## config.mk

```make
export PLATFORM = ihp-sg13g2
export DESIGN_NAME = fifo_1
export DESIGN_NICKNAME = d
export VERILOG_FILES = /design/src/rtl/fifo_1_mem.sv /design/src/rtl/fifo_1.sv
export SDC_FILE = /design/constraint.sdc
export NUM_CORES = 1
export LEC_CHECK = 0
export BUFFER_PORTS_ARGS = -buffer_cell sg13g2_buf_2
export CAP_MARGIN = 20
export CORE_UTILIZATION = 60
export CTS_CLUSTER_SIZE = 7
export DETAILED_ROUTE_END_ITERATION = 10
export GPL_TIMING_DRIVEN = 0
export PLACE_DENSITY = 0.89
export SYNTH_ARGS = -nofsm -noshare
export SYNTH_HDL_FRONTEND = slang
export SYNTH_SLANG_ARGS = --single-unit
```

## constraint.sdc

```tcl
create_clock -name clk -period 1.9 [get_ports clk]
set_input_delay 0.285 -clock clk [delete_from_list [all_inputs] [get_ports clk]]
set_output_delay 0.285 -clock clk [all_outputs]
set_load 0.005 [all_outputs]
```

## src/rtl/fifo_1_mem.sv

```systemverilog
`default_nettype none
// ============================================================================
//  Module   : fifo_1_mem
//  Purpose  : DEPTH x DATA_WIDTH register array for fifo_1. One synchronous
//             write port and one synchronous read port whose output register
//             is cleared by reset and holds when no read is enabled.
//  Ports    : clk, rst        - clock, synchronous active-high reset
//             i_wr_en/addr/data - write port (mem[addr] <= data)
//             i_rd_en/addr      - read port enable and address
//             o_rd_data         - registered read word
//  Revision : 1.0  initial release
// ============================================================================
module fifo_1_mem #(
  parameter int DEPTH      = 8,
  parameter int ADDR_WIDTH = 3,
  parameter int DATA_WIDTH = 8
) (
  input  logic                  clk,
  input  logic                  rst,
  input  logic                  i_wr_en,
  input  logic [ADDR_WIDTH-1:0] i_wr_addr,
  input  logic [DATA_WIDTH-1:0] i_wr_data,
  input  logic                  i_rd_en,
  input  logic [ADDR_WIDTH-1:0] i_rd_addr,
  output logic [DATA_WIDTH-1:0] o_rd_data
);

  logic [DATA_WIDTH-1:0] r_mem [DEPTH];
  logic [DATA_WIDTH-1:0] r_rd_data;

  // Storage is deliberately not reset; only the pointers define validity.
  always_ff @(posedge clk) begin
    if (i_wr_en) begin
      r_mem[i_wr_addr] <= i_wr_data;
    end
  end

  always_ff @(posedge clk) begin
    if (rst) begin
      r_rd_data <= '0;
    end else if (i_rd_en) begin
      r_rd_data <= r_mem[i_rd_addr];
    end
  end

  assign o_rd_data = r_rd_data;

endmodule
`default_nettype wire

```

## src/rtl/fifo_1.sv

```systemverilog
`default_nettype none
// ============================================================================
//  Module   : fifo_1
//  Purpose  : Single-clock synchronous FIFO with registered read port and
//             full/empty flags. Depth = 2**FIFO_PTR_WIDTH.
//  Ports    : clk, rst    - clock (rising edge), synchronous active-high reset
//             write, read - request strobes sampled at rising clk
//             write_data  - word stored on an accepted write
//             read_data   - registered word, updated by accepted reads
//             empty, full - occupancy flags from the registered pointers
//  Revision : 1.0  initial release
// ============================================================================
module fifo_1 #(
  parameter int FIFO_PTR_WIDTH  = 3,
  parameter int FIFO_DATA_WIDTH = 8
) (
  input  logic                       clk,
  input  logic                       rst,
  input  logic                       write,
  input  logic                       read,
  input  logic [FIFO_DATA_WIDTH-1:0] write_data,
  output logic [FIFO_DATA_WIDTH-1:0] read_data,
  output logic                       empty,
  output logic                       full
);

  localparam int DEPTH = 1 << FIFO_PTR_WIDTH;
  localparam logic [FIFO_PTR_WIDTH:0] c_ptr_one = {{FIFO_PTR_WIDTH{1'b0}}, 1'b1};

  // One extra pointer bit distinguishes full from empty when low bits match.
  logic [FIFO_PTR_WIDTH:0] r_wr_ptr;
  logic [FIFO_PTR_WIDTH:0] r_rd_ptr;
  logic                    w_wr_en;
  logic                    w_rd_en;
  logic                    w_empty;
  logic                    w_full;

  assign w_empty = (r_wr_ptr == r_rd_ptr);
  assign w_full  = (r_wr_ptr[FIFO_PTR_WIDTH] != r_rd_ptr[FIFO_PTR_WIDTH]) &&
                   (r_wr_ptr[FIFO_PTR_WIDTH-1:0] == r_rd_ptr[FIFO_PTR_WIDTH-1:0]);

  // Each side is qualified against the pre-edge flags independently, so a
  // read+write on empty only writes and on full only reads.
  assign w_wr_en = write && !w_full;
  assign w_rd_en = read  && !w_empty;

  always_ff @(posedge clk) begin
    if (rst) begin
      r_wr_ptr <= '0;
      r_rd_ptr <= '0;
    end else begin
      if (w_wr_en) begin
        r_wr_ptr <= r_wr_ptr + c_ptr_one;
      end
      if (w_rd_en) begin
        r_rd_ptr <= r_rd_ptr + c_ptr_one;
      end
    end
  end

  // Write is suppressed during reset so a reset cycle has no side effects
  // on storage that a later read could observe as stale-but-valid data.
  fifo_1_mem #(
    .DEPTH      (DEPTH),
    .ADDR_WIDTH (FIFO_PTR_WIDTH),
    .DATA_WIDTH (FIFO_DATA_WIDTH)
  ) u_mem (
    .clk       (clk),
    .rst       (rst),
    .i_wr_en   (w_wr_en && !rst),
    .i_wr_addr (r_wr_ptr[FIFO_PTR_WIDTH-1:0]),
    .i_wr_data (write_data),
    .i_rd_en   (w_rd_en),
    .i_rd_addr (r_rd_ptr[FIFO_PTR_WIDTH-1:0]),
    .o_rd_data (read_data)
  );

  assign empty = w_empty;
  assign full  = w_full;

endmodule
`default_nettype wire

```

## ihp-sg13g2_excerpts/config.mk

```make
# Excerpt of ihp-sg13g2/config.mk
# The design's config.mk overrides what is set with ?=.
export DONT_USE_CELLS += \
sg13g2_lgcp_1 \
sg13g2_sighold \
sg13g2_slgcp_1 \
sg13g2_dfrbp_2
export CORE_MARGIN ?= 17.5
export PLACE_DENSITY ?= 0.65
export MIN_ROUTING_LAYER    ?= Metal2
export MAX_ROUTING_LAYER    ?= Metal5
```

## ihp-sg13g2_excerpts/tech.lef

```lef
# Excerpt of ihp-sg13g2/lef/sg13g2_tech.lef
LAYER Metal1
  TYPE ROUTING ;
  DIRECTION HORIZONTAL ;
  PITCH 0.42 ;
  WIDTH 0.16 ;
END Metal1
LAYER Metal2
  TYPE ROUTING ;
  DIRECTION VERTICAL ;
  PITCH 0.48 ;
  WIDTH 0.20 ;
END Metal2
LAYER Metal3
  TYPE ROUTING ;
  DIRECTION HORIZONTAL ;
  PITCH 0.42 ;
  WIDTH 0.20 ;
END Metal3
LAYER Metal4
  TYPE ROUTING ;
  DIRECTION VERTICAL ;
  PITCH 0.48 ;
  WIDTH 0.20 ;
END Metal4
LAYER Metal5
  TYPE ROUTING ;
  DIRECTION HORIZONTAL ;
  PITCH 0.42 ;
  WIDTH 0.20 ;
END Metal5
# Excerpt of ihp-sg13g2/lef/sg13g2_stdcell.lef
SITE CoreSite
  CLASS CORE ;
  SIZE 0.48 BY 3.78 ;
END CoreSite
```

## ihp-sg13g2_excerpts/setRC.tcl

```tcl
# Excerpt of ihp-sg13g2/setRC.tcl
# kohm/um and pF/um, for estimates until the routed wires are extracted.
set_layer_rc -layer Metal2 -resistance 2.53519E-03 -capacitance 1.69121E-04
set_layer_rc -layer Metal3 -resistance 1.54329E-03 -capacitance 1.82832E-04
set_layer_rc -layer Metal4 -resistance 6.31424E-04 -capacitance 1.66454E-04
set_layer_rc -layer Metal5 -resistance 6.84051E-04 -capacitance 8.57431E-05
set_wire_rc -signal -resistance 2.07259E-03 -capacitance 1.73072E-04
set_wire_rc -clock -resistance 2.48603E-03 -capacitance 1.44812E-04
```

## ihp-sg13g2_excerpts/cells.lib

```liberty
/* An excerpt, not the whole library; the values are those that the flow read. It holds, for a
   selection of cell families, the type with the most total area after synthesis (run 1). It also
   covers part of the worst setup path after synthesis (run 1). Delay tables are given for some arcs
   of that path, cut to the rows and columns near its slews and loads. Where several tables fit an
   arc's edges, the slowest sets its delay; tables that set no delay on this path are left out.
   Further tables are examples, with their first few index points only. Other cells, attributes and
   tables are omitted. */
/* ihp-sg13g2/lib/sg13g2_stdcell_typ_1p20V_25C.lib */
library (sg13g2_stdcell_typ_1p20V_25C) {
  delay_model : table_lookup;
  capacitive_load_unit (1,pf);
  leakage_power_unit : "1pW";
  time_unit : "1ns";
  voltage_unit : "1V";
  nom_temperature : 25;
  nom_voltage : 1.2;
  operating_conditions (sg13g2_stdcell_typ_1p20V_25C) {
    process : 1;
    temperature : 25;
    voltage : 1.2;
  }
  power_lut_template (POWER_7x7ds1) {
    variable_1 : input_transition_time;
    variable_2 : total_output_net_capacitance;
  }
  lu_table_template (TIMING_DELAY_7x7ds1) {
    variable_1 : input_net_transition;
    variable_2 : total_output_net_capacitance;
  }
  power_lut_template (passive_POWER_7x1ds1) {
    variable_1 : input_transition_time;
  }
  cell (sg13g2_a21oi_1) {
    area : 9.072;
    cell_leakage_power : 114.477;
    pin (Y) {
      direction : "output";
      function : "!((A1*A2)+B1)";
    }
    pin (A1) {
      direction : "input";
      capacitance : 0.00301392;
    }
    pin (A2) {
      direction : "input";
      capacitance : 0.00304949;
    }
    pin (B1) {
      direction : "input";
      capacitance : 0.00287829;
    }
  }
  cell (sg13g2_and4_1) {
    area : 14.5152;
    pin (X) {
      direction : "output";
      function : "(A*B*C*D)";
      timing () {
        related_pin : "D";
        timing_sense : positive_unate;
        timing_type : combinational;
        cell_fall (TIMING_DELAY_7x7ds1) {
          index_1 ("0.0186, 0.0966, 0.174");
          index_2 ("0.001, 0.0234");
          values ( \
            "0.0755129, 0.13527", \
            "0.115428, 0.175677", \
            "0.143619, 0.205319" \
          );
        }
      }
    }
    pin (A) {
      direction : "input";
      capacitance : 0.00236977;
    }
    pin (B) {
      direction : "input";
      capacitance : 0.00249579;
    }
    pin (C) {
      direction : "input";
      capacitance : 0.00249119;
    }
    pin (D) {
      direction : "input";
      capacitance : 0.00249915;
    }
  }
  cell (sg13g2_buf_16) {
    area : 45.36;
    cell_leakage_power : 1385.39;
    pin (X) {
      direction : "output";
      function : "A";
      timing () {
        related_pin : "A";
        timing_sense : positive_unate;
        timing_type : combinational;
        cell_fall (TIMING_DELAY_7x7ds1) {
          index_1 ("0.0186, 0.0966");
          index_2 ("0.001, 0.3744");
          values ( \
            "0.0631229, 0.12956", \
            "0.100157, 0.167888" \
          );
        }
      }
    }
    pin (A) {
      direction : "input";
      capacitance : 0.0170499;
    }
  }
  cell (sg13g2_dfrbpq_1) {
    area : 48.9888;
    cell_leakage_power : 510.516;
    pin (Q) {
      direction : "output";
      function : "IQ";
      timing () {
        related_pin : "CLK";
        timing_sense : non_unate;
        timing_type : rising_edge;
        cell_fall (TIMING_DELAY_7x7ds1) {
          index_1 ("0.0186, 0.0966");
          index_2 ("0.001, 0.0234, 0.039");
          values ( \
            "0.154285, 0.209118, 0.243731", \
            "0.191894, 0.246853, 0.281603" \
          );
        }
      }
    }
    pin (CLK) {
      direction : "input";
      capacitance : 0.00276968;
      internal_power () {
        rise_power (passive_POWER_7x1ds1) {
          index_1 ("0.0186, 0.0966, 0.174");
          values ( \
            "0.0110468, 0.0106605, 0.0106869" \
          );
        }
      }
    }
    pin (D) {
      direction : "input";
      capacitance : 0.00141962;
    }
    pin (RESET_B) {
      direction : "input";
      capacitance : 0.00508666;
    }
    ff (IQ,IQN) {
      clear : "RESET_B'";
      clocked_on : "CLK";
      next_state : "D";
    }
  }
  cell (sg13g2_mux2_1) {
    area : 18.144;
    cell_leakage_power : 246.339;
    pin (X) {
      direction : "output";
      function : "(!S*A0)+(S*A1)";
      timing () {
        related_pin : "S";
        timing_sense : negative_unate;
        timing_type : combinational;
        when : "(A0 * !A1)";
        cell_fall (TIMING_DELAY_7x7ds1) {
          index_1 ("0.174, 0.3294, 0.6408");
          index_2 ("0.001, 0.0234, 0.039");
          values ( \
            "0.193266, 0.259153, 0.295551", \
            "0.223782, 0.289763, 0.326061", \
            "0.268417, 0.334422, 0.370815" \
          );
        }
      }
      internal_power () {
        related_pin : "S";
        rise_power (POWER_7x7ds1) {
          index_1 ("0.0186, 0.0966, 0.174");
          index_2 ("0.001, 0.0234, 0.039");
          values ( \
            "0.00907677, 0.00945737, 0.00948487", \
            "0.00898543, 0.00934673, 0.00940513", \
            "0.00895423, 0.00924473, 0.00930633" \
          );
        }
      }
    }
    pin (A0) {
      direction : "input";
      capacitance : 0.00278055;
    }
    pin (A1) {
      direction : "input";
      capacitance : 0.00288461;
    }
    pin (S) {
      direction : "input";
      capacitance : 0.00505031;
    }
  }
  cell (sg13g2_nor3_1) {
    area : 9.072;
    cell_leakage_power : 95.0841;
    pin (Y) {
      direction : "output";
      function : "!(A+B+C)";
    }
    pin (A) {
      direction : "input";
      capacitance : 0.00301098;
    }
    pin (B) {
      direction : "input";
      capacitance : 0.00302226;
    }
    pin (C) {
      direction : "input";
      capacitance : 0.00289876;
    }
  }
  cell (sg13g2_nor4_2) {
    area : 21.7728;
    pin (Y) {
      direction : "output";
      function : "!(A+B+C+D)";
      timing () {
        related_pin : "B";
        timing_sense : negative_unate;
        timing_type : combinational;
        cell_rise (TIMING_DELAY_7x7ds1) {
          index_1 ("0.0186, 0.0966, 0.174");
          index_2 ("0.001, 0.0468");
          values ( \
            "0.106402, 0.381209", \
            "0.131772, 0.407908", \
            "0.148284, 0.429142" \
          );
        }
      }
    }
    pin (A) {
      direction : "input";
      capacitance : 0.00575888;
    }
    pin (B) {
      direction : "input";
      capacitance : 0.00571716;
    }
    pin (C) {
      direction : "input";
      capacitance : 0.00567206;
    }
    pin (D) {
      direction : "input";
      capacitance : 0.00553397;
    }
  }
  cell (sg13g2_xnor2_1) {
    area : 14.5152;
    pin (Y) {
      direction : "output";
      function : "!(A^B)";
      timing () {
        related_pin : "A";
        timing_sense : positive_unate;
        timing_type : combinational;
        when : "B";
        cell_fall (TIMING_DELAY_7x7ds1) {
          index_1 ("0.0186, 0.0966, 0.174");
          index_2 ("0.001, 0.0234");
          values ( \
            "0.071193, 0.16795", \
            "0.106734, 0.203694", \
            "0.130174, 0.227612" \
          );
        }
      }
    }
    pin (A) {
      direction : "input";
      capacitance : 0.00562179;
    }
    pin (B) {
      direction : "input";
      capacitance : 0.00508831;
    }
  }
}
```

Word level (Yosys, flattened, before mapping)
Memory sizes are Yosys's and may differ from the RTL's. A register that Yosys moved wholly into a read port is not among the register bits.
Index checks and enable logic that the tools add are counted.
{"block": "classes", "add_sub_neg": 2, "n_eq_ne": 3, "n_mux": 2, "n_reduce_logical": 7}
{"operator": "$add 4x1->4 const B", "n": 2}
{"operator": "$eq 4x4->1", "n": 1}
{"operator": "$logic_and 1x1->1", "n": 4}
{"operator": "$eq 3x3->1", "n": 1}
{"operator": "$logic_not 1->1", "n": 3}
{"operator": "$mux 1", "n": 2}
{"operator": "$ne 1x1->1", "n": 1}
{"block": "totals", "reg_bits": 8, "ramBits": 64, "input_bits": 12, "output_inout_bits": 10, "wordCells": 17, "memories": 1}
{"name": "u_mem.r_mem", "words": 8, "width": 8, "read_ports": 1, "rd_clocked_by_memory_dff": 1, "write_ports": 1, "line_no": "fifo_1_mem.sv:28", "text": "logic [DATA_WIDTH-1:0] r_mem [DEPTH];"}

Depth between registers and ports, before layout
Gate-level depths: netlist (run 1).
{"block": "depth", "word_depth": 7, "mapped_depth": 8}

Hierarchy
From an unflattened synthesis (run 1), not the netlist that was laid out.
{"block": "hier_totals", "hier_cells": 304, "area_unflattened_um2": 7192.3}
{"module": "fifo_1_mem", "instances": 1, "cells_per_inst": 254, "area_per_inst_um2": 6335.9, "seq_area_each_um2": 3527.2}
{"module": "fifo_1", "instances": 1, "cells_per_inst": 50, "area_per_inst_um2": 856.4, "seq_area_each_um2": 391.9}

Worst setup path before layout (run 1)
OpenSTA, ideal clock, no wires.
{"block": "synth_path", "path_type": "register -> register", "from": "reg r_wr_ptr[0]", "to": "mem u_mem.r_mem[5][0]", "setup_ps": 122, "arrival_time_ps": 1213, "setup_slack_ps": 565, "path_stages_with_launch": 8, "path_buffers": 3, "synth_period_minus_slack_ps": 1335, "path_cell_list": "dfrbpq_1 > buf_16 > xnor2_1 > and4_1 > buf_4 > buf_16 > nor4_2 > mux2_1"}
{"block": "synth_between", "elab_chain_cells": 7}
{"element": "start, declared", "line_no": "fifo_1.sv:31", "text": "logic [FIFO_PTR_WIDTH:0] r_wr_ptr;"}
{"element": "start signal, assigned", "line_no": "fifo_1.sv:53", "text": "r_wr_ptr <= r_wr_ptr + c_ptr_one;"}
{"element": "$eq 3x3->1", "line_no": "fifo_1.sv:40", "text": "(r_wr_ptr[FIFO_PTR_WIDTH-1:0] == r_rd_ptr[FIFO_PTR_WIDTH-1:0]);"}
{"element": "$logic_and 1x1->1", "line_no": "fifo_1.sv:39", "text": "assign w_full = (r_wr_ptr[FIFO_PTR_WIDTH] != r_rd_ptr[FIFO_PTR_WIDTH]) &&"}
{"element": "via full", "line_no": "fifo_1.sv:24", "text": "output logic full"}
{"element": "$logic_not 1->1", "line_no": "fifo_1.sv:44", "text": "assign w_wr_en = write && !w_full;"}
{"element": "$logic_and 1x1->1", "line_no": "fifo_1.sv:44"}
{"element": "$logic_and 1x1->1", "line_no": "fifo_1.sv:70", "text": ".i_wr_en (w_wr_en && !rst),"}
{"element": "$mux 1", "line_no": "fifo_1_mem.sv:33", "text": "if (i_wr_en) begin"}
{"element": "$mux 1 (implied by the code)", "line_no": "fifo_1_mem.sv:34", "text": "r_mem[i_wr_addr] <= i_wr_data;"}
{"element": "end, declared", "line_no": "fifo_1_mem.sv:28"}
The timed path passes the listed nets, and every way through them passes these cells.

Worst setup path after layout (run 1)
{"block": "layout_path", "from": "reg r_wr_ptr[0]", "to": "out empty"}
{"block": "layout_between", "elab_chain_cells": 1}
{"element": "$eq 4x4->1", "line_no": "fifo_1.sv:38", "text": "assign w_empty = (r_wr_ptr == r_rd_ptr);"}
{"element": "end, declared", "line_no": "fifo_1.sv:23", "text": "output logic empty,"}
No other way between the ends.

Cells and area after synthesis (run 1), for the excerpt's cell types
{"lib_cell": "dfrbpq_1", "n": 80, "area_um2": 3919.1}
{"lib_cell": "mux2_1", "n": 73, "area_um2": 1324.5}
{"lib_cell": "nor3_1", "n": 17, "area_um2": 154.2}
{"lib_cell": "a21oi_1", "n": 14, "area_um2": 127.0}
{"lib_cell": "buf_16", "n": 2, "area_um2": 90.7}
{"lib_cell": "nor4_2", "n": 4, "area_um2": 87.1}
{"lib_cell": "xnor2_1", "n": 4, "area_um2": 58.1}
{"lib_cell": "and4_1", "n": 1, "area_um2": 14.5}
{"lib_cell": "other types (19)", "n": 69, "area_um2": 1112.2}
{"lib_cell": "total", "n": 264, "area_um2": 6887.5}

Worst setup path after synthesis (run 1), arc by arc
OpenSTA, ideal clock, no wires.
{"block": "synth_launch", "path_type": "register -> register", "launch_clk_at_ns": 0.0000}
{"lib_cell": "dfrbpq_1", "pins": "CLK to Q", "edge_in_out": "rise to fall", "in_slew_ns": 0.0000, "fanout": 1, "load_cap_pF": 0.0168, "arc_delay_ns": 0.1839, "out_arrival_ns": 0.1839}
{"lib_cell": "buf_16", "pins": "A to X", "edge_in_out": "fall to fall", "in_slew_ns": 0.0597, "fanout": 9, "load_cap_pF": 0.0305, "arc_delay_ns": 0.0879, "out_arrival_ns": 0.2718}
{"lib_cell": "xnor2_1", "pins": "A to Y", "edge_in_out": "fall to fall", "in_slew_ns": 0.0231, "fanout": 2, "load_cap_pF": 0.0053, "arc_delay_ns": 0.0919, "out_arrival_ns": 0.3637}
{"lib_cell": "and4_1", "pins": "D to X", "edge_in_out": "fall to fall", "in_slew_ns": 0.0528, "fanout": 1, "load_cap_pF": 0.0036, "arc_delay_ns": 0.0998, "out_arrival_ns": 0.4636}
{"lib_cell": "buf_4", "pins": "A to X", "edge_in_out": "fall to fall", "in_slew_ns": 0.0264, "fanout": 6, "load_cap_pF": 0.0322, "arc_delay_ns": 0.0878, "out_arrival_ns": 0.5514}
{"lib_cell": "buf_16", "pins": "A to X", "edge_in_out": "fall to fall", "in_slew_ns": 0.0392, "fanout": 10, "load_cap_pF": 0.0388, "arc_delay_ns": 0.0797, "out_arrival_ns": 0.6311}
{"lib_cell": "nor4_2", "pins": "B to Y", "edge_in_out": "fall to rise", "in_slew_ns": 0.0239, "fanout": 8, "load_cap_pF": 0.0408, "arc_delay_ns": 0.3468, "out_arrival_ns": 0.9779}
{"lib_cell": "mux2_1", "pins": "S to X", "edge_in_out": "rise to fall", "in_slew_ns": 0.3970, "fanout": 1, "load_cap_pF": 0.0014, "arc_delay_ns": 0.2347, "out_arrival_ns": 1.2127}
{"block": "synth_path_end", "arrival_time_ns": 1.2127, "t_required_ns": 1.7779, "setup_slack_ns": 0.5652}

==> results.tsv, run 1 <==
stage	metric	value	unit
die	initial_core_util	0.6333	
route	drtAntennaViolNets	0	
synth	syn_area_per_cell	26.09	µm²
timing	tightestPinTransition	0.4782	ns
die	core	0.01088	mm²
die	die-area	0.02020	mm²
hold_path	min_from	write_data[7]	
synth	ys_seq_area_frac	0.5690	
setup_path	path_cells	buf_16 > buf_4 > xnor2_1 > nand4_1 > buf_2 > buf_4 > inv_4 > buf_2 > buf_4 > buf_2	
layout	fin_cells	401	
cts	clock_latency	0.33	ns
synth	yosys-top-cells-area	dfrbpq_1, mux2_1, mux4_1	
layout	antennaDiodeCount	0	
route	wire_per_inst	28.40	µm
setup_path	critPathLaunchType	flop	
setup_path	r2r_slack	0.17	ns
run_status	violations	fanout limit	
flow_run	max_cap_violations	0	
synth	synthDominantCellAreaShare	0.5690	
timing	worst_slew_margin_rel	0.8093	
synth	ys.flop_type	dfrbpq_1	
pwr	p_leak	221.3	nW
setup_path	crit_type	flop to primary output	
timing	timing.final.crit_period	1.791	ns
setup_path	critPathRequiredTime	1.62	ns
global_routing	first_global_vias	2646	
cts	cts-htree-levels	4	
setup_path	worstSetupStartpoint	r_wr_ptr[0]	
hold_path	hold_path.class	input pin to flop	
timing	timing.final.ws_setup	0.1086	ns
setup_path	cpMaxStageDelayCell	dfrbpq_2	
cts	cts_tree	built	
synth	synth_cells	264	
hold_path	holdPathEnd	u_mem.r_mem[4][7]	
setup_path	crit_arrival	1.51	ns
timing	tns	0	ns
run_status	status	finished with violations	
placed_design	placed_cells	378	
placed_design	io_buffers	21	
die	num_rows	27	
route	vias	2466	
timing	rsz0062_at_grt	false	
global_routing	gr-total-overflow	0	
layout	nFillCells	429	
timing	fin_crit_sh	0.9429	
timing	drv_fanout	1	
pwr	max-vdd-ir-drop	3.831	mV
placed_design	dpl.hpwl	8.067	mm
global_routing	grt.total_usage	0.08182	
cts	clockBufferDepth	2	
setup_path	r2r_start	r_rd_ptr[2]	
cts	clock_sinks	80	
layout	nets	415	
synth	synth_warnings	1	
setup_path	r2r_cells	8	
die	die_w	142.1	µm
setup_path	cp_max_fo	8	
timing	drv_slew	0	
cts	ctsHoldBuffers	0	
timing	hold_viol	0	
setup_path	max_stage_delay	0.20	ns
placed_design	pre_cts_ws	-0.1319	ns
timing	worst_clock_skew	0.002635	ns
pwr	p_per_area	509.4	mW/mm²
timing	fmaxAchievable	558.2	MHz
route	drc	0	
setup_path	r2r_end	u_mem.o_rd_data[3]	
die	die_h	142.1	µm
synth	yosys.cell_types.count	27	
global_routing	antenna_found_initial	0	
layout	area_delta_synth_final	19.97	%
route	dr.pass1.iters	4	
global_routing	grt_pass1_wl	18.02	mm
synth	yosysTopAreaCell	dfrbpq_1	
cts	cts_root_buf	buf_4	
synth	synth_common_cells	dfrbpq_1, mux2_1, nor3_1	
global_routing	grt_start_max_net_pins	17	
placed_design	gp_congestion	0.4523	
route	viasPerCell	6.150	
synth	ys_ff_latch	80	
setup_path	end_kind	primary output	
cts	cts-buffers-inserted	17	
synth	syn_area	0.006887	mm²
synth	yosysMostFrequentCell	dfrbpq_1	
timing	setup-violations-final	0	
hold_path	worstHoldPathCells	2	
route	drt_first_iter_violations	144	
die	io_pins	22	
route	totalWireLength	11.39	mm
cts	clk_pin_slew	0.03	ns
die	tap_cells	0	
layout	drive_above_1_share	0.1471	
-- layout make-up --
class / instances / area (µm²) / area share
Buffer: 18 / 226.8 / 0.02745
Inverter: 4 / 27.22 / 0.003294
Multi-Input combinational cell: 161 / 2714 / 0.3285
Timing Repair Buffer: 41 / 401.0 / 0.04853
Clock buffer: 17 / 391.9 / 0.04743
Tie cell: 80 / 580.6 / 0.07027
Sequential cell: 80 / 3921 / 0.4745
-- worst max-delay path: cells and delay by family, from the launching register on --
kind                      cells  cell delay, ns
buffers and inverters         8            0.72
DFF                           1            0.20
and+or+nand+nor               1            0.14
xor gates and xnor gates      1            0.10
-- state kept, by name, indices dropped and copies added, names as in the netlist --
register and cells:
u_mem.o_rd_data 8, u_mem.r_mem 64, r_wr_ptr 4, r_rd_ptr 4
-- how the worst max path moves through the flow --
stage	to	slack (ns)	depth (start not counted)
floorplan	u_mem.r_mem[5][0]	0.57	7
global placement	u_mem.r_mem[6][3]	0.26	7
detailed placement	u_mem.r_mem[6][1]	-0.13	9
CTS	empty	0.0006	10
global route	empty	0.02	10
finish	empty	0.11	10
-- cells by family after synthesis --
logic type      Yosys count  share of synthesized area
compound gates           21                    0.02819
xor+xnor                  5                    0.01054
buf+inv                  22                    0.03583
flops                    80                     0.5690
mux                      89                     0.2808
other cells               1                   0.001054
simple gates             46                    0.07455
-- routing by layer --
| layer | track usage | wire length, µm | vias to the layer above |
|---|---|---|---|
| Metal1 | - | - | 1266 |
| Metal2 | 0.2074 | 5994 | 1132 |
| Metal3 | 0.1250 | 4921 | 68 |
| Metal4 | 0.004845 | 473 | 0 |
| Metal5 | 0 | 0 | - |
-- metrics by stage --
| stage | hold WS [ns] | cell area, µm² | utilization | power, W |
|---|---|---|---|---|
| finish | 0.1990 | 8263 | 0.7598 | 0.004209 |
| floorplan | 0.2721 | 7461 | - | 0.003010 |
| global route | 0.1820 | 8263 | 0.7598 | 0.004347 |
| CTS | 0.1822 | 8216 | 0.7554 | 0.004210 |
| global placement | 0.2761 | 7651 | 0.7035 | 0.003117 |
| detailed placement | 0.2820 | 7753 | 0.7129 | 0.003159 |
-- layout by cell type (no fill, tap or decap) --
master / count
a21oi_1: 14
xor2_1: 1
mux4_1: 16
a21o_1: 1
tiehi: 80
or2_1: 2
buf_2: 26
or4_1: 4
buf_1: 23
nor2_1: 2
and4_1: 1
nor2b_1: 1
o21ai_1: 6
dfrbpq_2: 1
xnor2_1: 4
buf_8: 18
buf_4: 7
dfrbpq_1: 79
nand4_1: 2
nand3_1: 2
mux2_1: 73
nor3_1: 17
inv_1: 3
or3_1: 5
nand2_1: 2
buf_16: 2
inv_4: 1
nand3b_1: 1
nand2b_1: 3
nor4_2: 4
-- timing repair --
| action | 4_1_cts | 5_1_grt |
|---|---|---|
| hold endpoints to repair | 0 | 0 |
| setup buffers | 4 | 2 |
| setup endpoints to repair | 25 | 9 |
| resized for setup | 6 | 4 |
| pin swaps | 3 | 3 |
-- power by group --
part / switching (W) / internal [W]
clock: 0.000418 / 0.000634
sequential: 0.0000779 / 0.00257
combinational: 0.000203 / 0.000307
No activity file was read; power rests on OpenSTA's default activity.
==> run 2, diff against run 1 <==
- CORE_UTILIZATION: 60 -> 54
- PLACE_DENSITY: 0.89 -> 0.85
- clock period: 1.9 -> 1.53 ns (I/O delays scaled with it)
==> run 2 against run 1 <==
Compared with the run above: the run still ends with fanout limit unresolved; via count fell by 0.73%; combinational power up 32%; critical path depth fell by 3; clock skew increased by 0.0016 ns; sequential power grew 24%; register-to-register slack worse by 0.06 ns; wire length shrank 1.6%; die area rose by 8.3%; sequential share of layout area down 0.58 points; setup slack is essentially flat.
==> results.tsv, run 2 (synthesis gave the netlist of run 1 again) <==
stage	metric	value	unit	change
run_status	status	finished with violations		
run_status	violations	fanout limit		
global_routing	metal4_usage	0		-0.004845
placed_design	gp_congestion	0.4534		+0.24%
route	drt_first_iter_violations	171		+19%
pwr	p_clk_frac	0.247		-0.003
timing	timing.final.ws_setup	0.1081	ns	-0.0004070 ns
layout	layout_commonest_cell	tiehi		
global_routing	gr-total-overflow	0		unchanged
route	vias	2448		-0.73%
setup_path	cp_max_fo	6		-2
timing	setup-violations-final	0		unchanged
pwr	internal-power	0.004397	W	+25%
layout	multi_input_area	0.002714	mm²	unchanged
cts	ctsHoldBuffers	0		unchanged
layout	drive_above_1_share	0.1580		+0.01089
global_routing	grt_pass1_wl	17.47	mm	-3.1%
timing	timing.final.crit_period	1.422	ns	
cts	cts-htree-levels	4		unchanged
placed_design	pre_cts_ws	-0.5363	ns	-0.4044 ns
cts	clk_pin_slew	0.03	ns	about the same
route	wire_per_inst	27.66	µm	-2.6%
layout	nFillCells	524		+22%
route	totalWireLength	11.20	mm	-1.6%
cts	clock_latency	0.33	ns	about the same
route	dr.pass1.iters	4		unchanged
pwr	p_sw	0.0008675	W	+24%
pwr	max-vdd-ir-drop	3.867	mV	+0.95%
timing	worst_clock_skew	0.004191	ns	+0.001556 ns
setup_path	critPathLaunchType	flop		
timing	drv_slew	0		unchanged
timing	tns	0	ns	unchanged
global_routing	first_global_vias	2586		-2.3%
layout	nets	419		+0.96%
pwr	p_per_area	628.5	mW/mm²	+23%
layout	area_delta_synth_final	21.63	%	
route	drtAntennaViolNets	0		unchanged
layout	largest_reg_flops	64		unchanged
die	core	0.01231	mm²	+13%
die	tap_cells	0		unchanged
cts	clockBufferDepth	2		unchanged
pwr	swShare	0.1648		-0.001283
die	initial_core_util	0.5594		-0.07391
global_routing	grt_use_metal2	0.1901		-0.01737
cts	cts_tree	built		
layout	final_cell_mix	tiehi, dfrbpq_1, mux2_1		
cts	cts-buffers-inserted	17		unchanged
pwr	p_total	0.005265	W	+25%
cts	cts_root_buf	buf_4		
timing	drv_fanout	1		unchanged
route	drc	0		unchanged
setup_path	critPathRequiredTime	1.30	ns	-0.32 ns
setup_path	crit_type	flop to primary output		
die	io_pins	22		unchanged
timing	fin_crit_sh	0.9293		
global_routing	antenna_found_initial	0		unchanged
timing	worst_slew_margin_rel	0.8707		+0.06139
timing	fmaxAchievable	703.3	MHz	
global_routing	grt.total_usage	0.07387		-0.007948
cts	clock_sinks	80		unchanged
timing	hold_viol	0		unchanged
die	die_h	147.9	µm	+4.1%
timing	tightestPinTransition	0.3243	ns	-0.1539 ns
pwr	power_frac_seq	0.625		-0.004
layout	antennaDiodeCount	0		unchanged
pwr	p_comb_frac	0.127		+0.006
flow_run	max_cap_violations	0		unchanged
placed_design	dpl.hpwl	7.710	mm	-4.4%
route	viasPerCell	6.044		-1.7%
die	die_w	147.9	µm	+4.1%
global_routing	top_usage_layer	Metal2		
die	num_rows	29		+7.4%
timing	rsz0062_at_grt	false		
layout	seq_area	0.003926	mm²	+0.14%
global_routing	grtUsagemetal3	0.1142		-0.01076
placed_design	io_buffers	21		unchanged
global_routing	grt_start_max_net_pins	17		unchanged
setup_path	crit_arrival	1.19	ns	-0.32 ns
die	die-area	0.02188	mm²	+8.3%
layout	regMostFlops	u_mem.r_mem		
setup_path	end_kind	primary output		
pwr	p_leak	307.1	nW	+39%
hold_path	hold_path.class	input pin to flop		
==> run 2: changes by cell type in the layout (fill, tap and decap cells not counted) <==
cell	previous run	this run
buf_1	23	25
buf_8	18	21
dfrbpq_1	79	76
inv_4	1	0
buf_4	7	5
buf_16	2	3
inv_8	0	1
dfrbpq_2	1	4
==> run 2: routing by layer <==
layer | vias up | wire [µm]
Metal1 | 1278 | -
Metal2 | 1093 | 5927
Metal3 | 77 | 4798
Metal4 | 0 | 477
Metal5 | - | 0
==> run 2: worst max-delay path: stages, from the launching register on <==
cell      delay [ns]
dfrbpq_1        0.23
xnor2_1         0.13
nand4_1         0.14
buf_2           0.12
buf_8           0.08
inv_8           0.03
buf_16          0.06
buf_8           0.06
==> run 2: timing repair <==
item | 4_1_cts | 5_1_grt
resized for setup | 22 | 9
pin swaps | 5 | 3
endpoints found under the setup margin | 74 | 71
setup buffers | 6 | 7
==> run 2: worst paths after layout <==
| check | from | end | slack [ns] | cells past startpoint |
|---|---|---|---|---|
| hold / removal | write_data[7] | u_mem.r_mem[7][7] | 0.15 | 2 |
| hold reg to reg | u_mem.o_rd_data[1] | u_mem.o_rd_data[1] | 0.29 | 2 |
| setup / recovery | r_rd_ptr[3] | empty | 0.11 | 7 |
| setup reg to reg | r_wr_ptr[0] | u_mem.r_mem[5][2] | 0.11 | 9 |
==> run 2: final cells by class <==
class / count / area share
tie cells: 80 / 0.06931
clock buffers: 17 / 0.04678
plain buffers: 15 / 0.01884
multi-input cells: 161 / 0.3240
flip-flops and latches: 80 / 0.4687
repair buffers: 48 / 0.06823
inverters: 4 / 0.004115
==> run 2: metrics by stage <==
stage                     hold WS (ns)  utilization  instance area (µm²)  cells
after CTS                       0.1338       0.6820                 8397    401
after global routing            0.1214       0.6804                 8377    405
after global placement          0.2754       0.6214                 7651    364
final                           0.1460       0.6804                 8377    405
after floorplan                 0.2721            -                 7461    343
after detailed placement        0.2780       0.6297                 7753    378
==> run 2: power groups by stage <==
stage | Sequential (W) | Clock [W] | Combinational [W]
after floorplan | 0.00328 | 0 | 0.000458
after global placement | 0.00330 | 0 | 0.000569
after detailed placement | 0.00331 | 0 | 0.000596
after CTS | 0.00329 | 0.00132 | 0.000692
after global routing | 0.00331 | 0.00141 | 0.000731
final | 0.00329 | 0.00130 | 0.000671
==> run 3, diff against run 2 <==
- PLACE_DENSITY: 0.85 -> 0.84
- SYNTH_HIERARCHICAL: default -> 1
==> run 3 against run 2 <==
Compared with the run above: the run still ends with fanout limit unresolved; clock power hardly changed; flip-flop and latch count is the same; maximum frequency down 2.8%; non-clock buffer count up 10; setup slack worse by 0.042 ns; synthesized cell count rose by 15%; via count grew 12%; worst hold slack lost 0.017 ns; total power shrank 2.4%; design area grew 4.5%; cell count up 13%.
==> results.tsv, run 3 <==
stage	metric	value	unit	change
route	dr.pass1.iters	4		unchanged
timing	whs	0.1293	ns	-0.01667 ns
placed_design	placed_cells	414		+9.5%
route	wire_per_inst	27.03	µm	-2.3%
layout	antennaDiodeCount	0		unchanged
layout	regMostFlops	u_mem/r_mem		
pwr	max-vdd-ir-drop	5.435	mV	+41%
timing	fmaxAchievable	683.3	MHz	-2.8%
synth	synth_warnings	4		+3
synth	synth_xor_area_frac	0.01009		-0.0004466
die	initial_core_util	0.5529		-0.006528
pwr	p_per_area	586.6	mW/mm²	-6.7%
synth	yosysTopAreaCell	dfrbpq_1		
route	drtAntennaViolNets	0		unchanged
run_status	violations	fanout limit		
setup_path	critPathLaunchType	flop		
die	tap_cells	0		unchanged
die	core	0.01301	mm²	+5.7%
global_routing	grt_pass1_wl	19.17	mm	+9.8%
setup_path	crit_arrival	1.68	ns	+0.49 ns
run_status	status	finished with violations		
layout	final_cell_mix	tiehi, dfrbpq_1, mux2_1		
layout	layout_commonest_cell	tiehi		
synth	ys_seq_area_frac	0.5449		-0.02412
layout	postLayoutCellArea	0.008756	mm²	+4.5%
placed_design	dpl.hpwl	8.176	mm	+6.0%
cts	clk_pin_slew	0.03	ns	about the same
layout	drive_above_1_share	0.2451		+0.08705
placed_design	gp_congestion	0.4529		-0.11%
synth	syn_area	0.007192	mm²	+4.4%
cts	clock_latency	0.33	ns	about the same
cts	clock_sinks	80		unchanged
synth	synth-compound-area-share	0.08426		+0.05607
global_routing	gr-total-overflow	0		unchanged
setup_path	cp_max_fo	8		+2
setup_path	end_kind	flop		
route	drc	0		unchanged
timing	setup-violations-final	0		unchanged
setup_path	crit_type	flop to flop		
cts	ctsHoldBuffers	0		unchanged
synth	synthDominantCellAreaShare	0.5449		-0.02412
placed_design	place_area	0.008029	mm²	+3.6%
synth	ys_ff_latch	80		unchanged
timing	tightestPinTransition	0.2231	ns	-0.1012 ns
route	totalWireLength	12.35	mm	+10%
synth	synthMuxAreaShare	0.2064		-0.07446
timing	worst_slew_margin_rel	0.9110		+0.04035
timing	timing.final.crit_period	1.464	ns	+0.04168 ns
layout	utilization	0.6731		-0.007289
cts	cts-buffers-inserted	17		unchanged
global_routing	first_global_vias	2788		+7.8%
placed_design	io_buffers	21		unchanged
route	drt_first_iter_violations	291		+70%
timing	drv_fanout	1		unchanged
timing	fin_crit_sh	0.9566		+0.02724
layout	largest_reg_flops	64		unchanged
timing	hold_viol	0		unchanged
synth	yosys-top-cells-area	dfrbpq_1, mux2_1, o21ai_1		
flow_run	max_cap_violations	0		unchanged
hold_path	hold_path.class	input pin to flop		
layout	nets	471		+12%
cts	cts_tree	built		
route	viasPerCell	5.982		-1.0%
timing	drv_slew	0		unchanged
timing	worst_clock_skew	0.005684	ns	+0.001494 ns
layout	fin_cells	457		+13%
die	num_rows	30		+3.4%
die	die_w	150.4	µm	+1.7%
synth	synth_common_cells	dfrbpq_1, mux2_1, o21ai_1		
synth	synthSimpleGateAreaFrac	0.1027		+0.02812
synth	synth_comb_area_leader	multiplexers		
synth	syn_area_per_cell	23.66	µm²	-9.3%
pwr	p_leak	332.8	nW	+8.4%
setup_path	critPathRequiredTime	1.74	ns	+0.44 ns
cts	cts_root_buf	buf_4		
synth	synth_cells	304		+15%
global_routing	antenna_found_initial	0		unchanged
synth	yosysMostFrequentCell	dfrbpq_1		
synth	ys.flop_type	dfrbpq_1		
die	die_h	150.4	µm	+1.7%
synth	yosys.cell_types.count	30		+11%
layout	area_delta_synth_final	21.75	%	about the same
global_routing	grt_start_max_net_pins	17		unchanged
cts	cts-htree-levels	4		unchanged
route	vias	2734		+12%
cts	clockBufferDepth	2		unchanged
die	die-area	0.02262	mm²	+3.4%
global_routing	grt.total_usage	0.07850		+0.004629
die	io_pins	22		unchanged
## run 3: cell types whose count changed after synthesis, sizes merged, moves of 4 or more
cell    before  now
or4          4    0
nor2         2    7
mux2        73   65
nor3        17    1
mux4        16    8
nand2b       3   37
o21ai        6   47
## run 3: critical path: stages, from the launching register on
cell and delay (ns):
dfrbpq_2 0.19, buf_8 0.07, xor2_1 0.14, nor4_2 0.09
buf_2 0.12, nor3_2 0.16, nand2b_2 0.14, nor2_2 0.13
buf_8 0.12, mux2_1 0.17
## run 3: path summary, 6_finish.rpt
check                           slack (ns)           endpoint  cells after the start               from
worst min-delay path                  0.13        r_wr_ptr[3]                      3                rst
worst max register to register        0.07  u_mem/r_mem[2][6]                      9        r_wr_ptr[1]
worst min register to register        0.32  u_mem/r_mem[0][4]                      1  u_mem/r_mem[0][4]
worst max-delay path                  0.07  u_mem/r_mem[2][6]                      9        r_wr_ptr[1]
## run 3: routing by layer
metal,GRT usage,up-vias,wire [µm]
Metal1,-,1386,-
Metal2,0.2108,1268,6837
Metal3,0.1132,78,5132
Metal4,0.001223,2,378
Metal5,0,-,4
## run 3: kinds of logic (layout without fill, tap and decap cells)
kind of cell / count (synthesis) / after routing
other: 2 / 80
and+or+nand+nor: 65 / 65
buffers and inverters: 17 / 92
muxes: 73 / 73
AOI/OAI and AO/OA: 62 / 62
DFF: 80 / 80
xor gates and xnor gates: 5 / 5
## run 3: area by class of cell
class	instances	area [µm²]
Buffer	14	339.3
Clock buffer	17	391.9
Fill cell	578	4253
Inverter	2	10.89
Multi-Input combinational cell	205	2908
Sequential cell	80	3930
Tie cell	80	580.6
Timing Repair Buffer	59	595.1
## run 3: where the power goes
part           internal (W)  total [W]  switching [W]
registers           0.00318    0.00328      0.0000993
logic              0.000317   0.000558       0.000241
clock network      0.000787    0.00130       0.000514
total               0.00428    0.00514       0.000854
## run 3: through the flow
stage               total power, W  TNS (ns)  setup slack [ns]
finish                    0.005136         0           0.06647
global route              0.005320   -0.3016          -0.04427
CTS                       0.005140         0          0.005323
detailed placement        0.003825    -13.43           -0.2743
global placement          0.003798   -0.4235          -0.03717
floorplan                 0.003668         0            0.1648
## run 3: what timing repair did
| action | 4_1_cts | 5_1_grt |
|---|---|---|
| resized for setup | 6 | 15 |
| setup buffers | 11 | 16 |
| endpoints found under the setup margin | 74 | 73 |
| pin swaps | 7 | 7 |
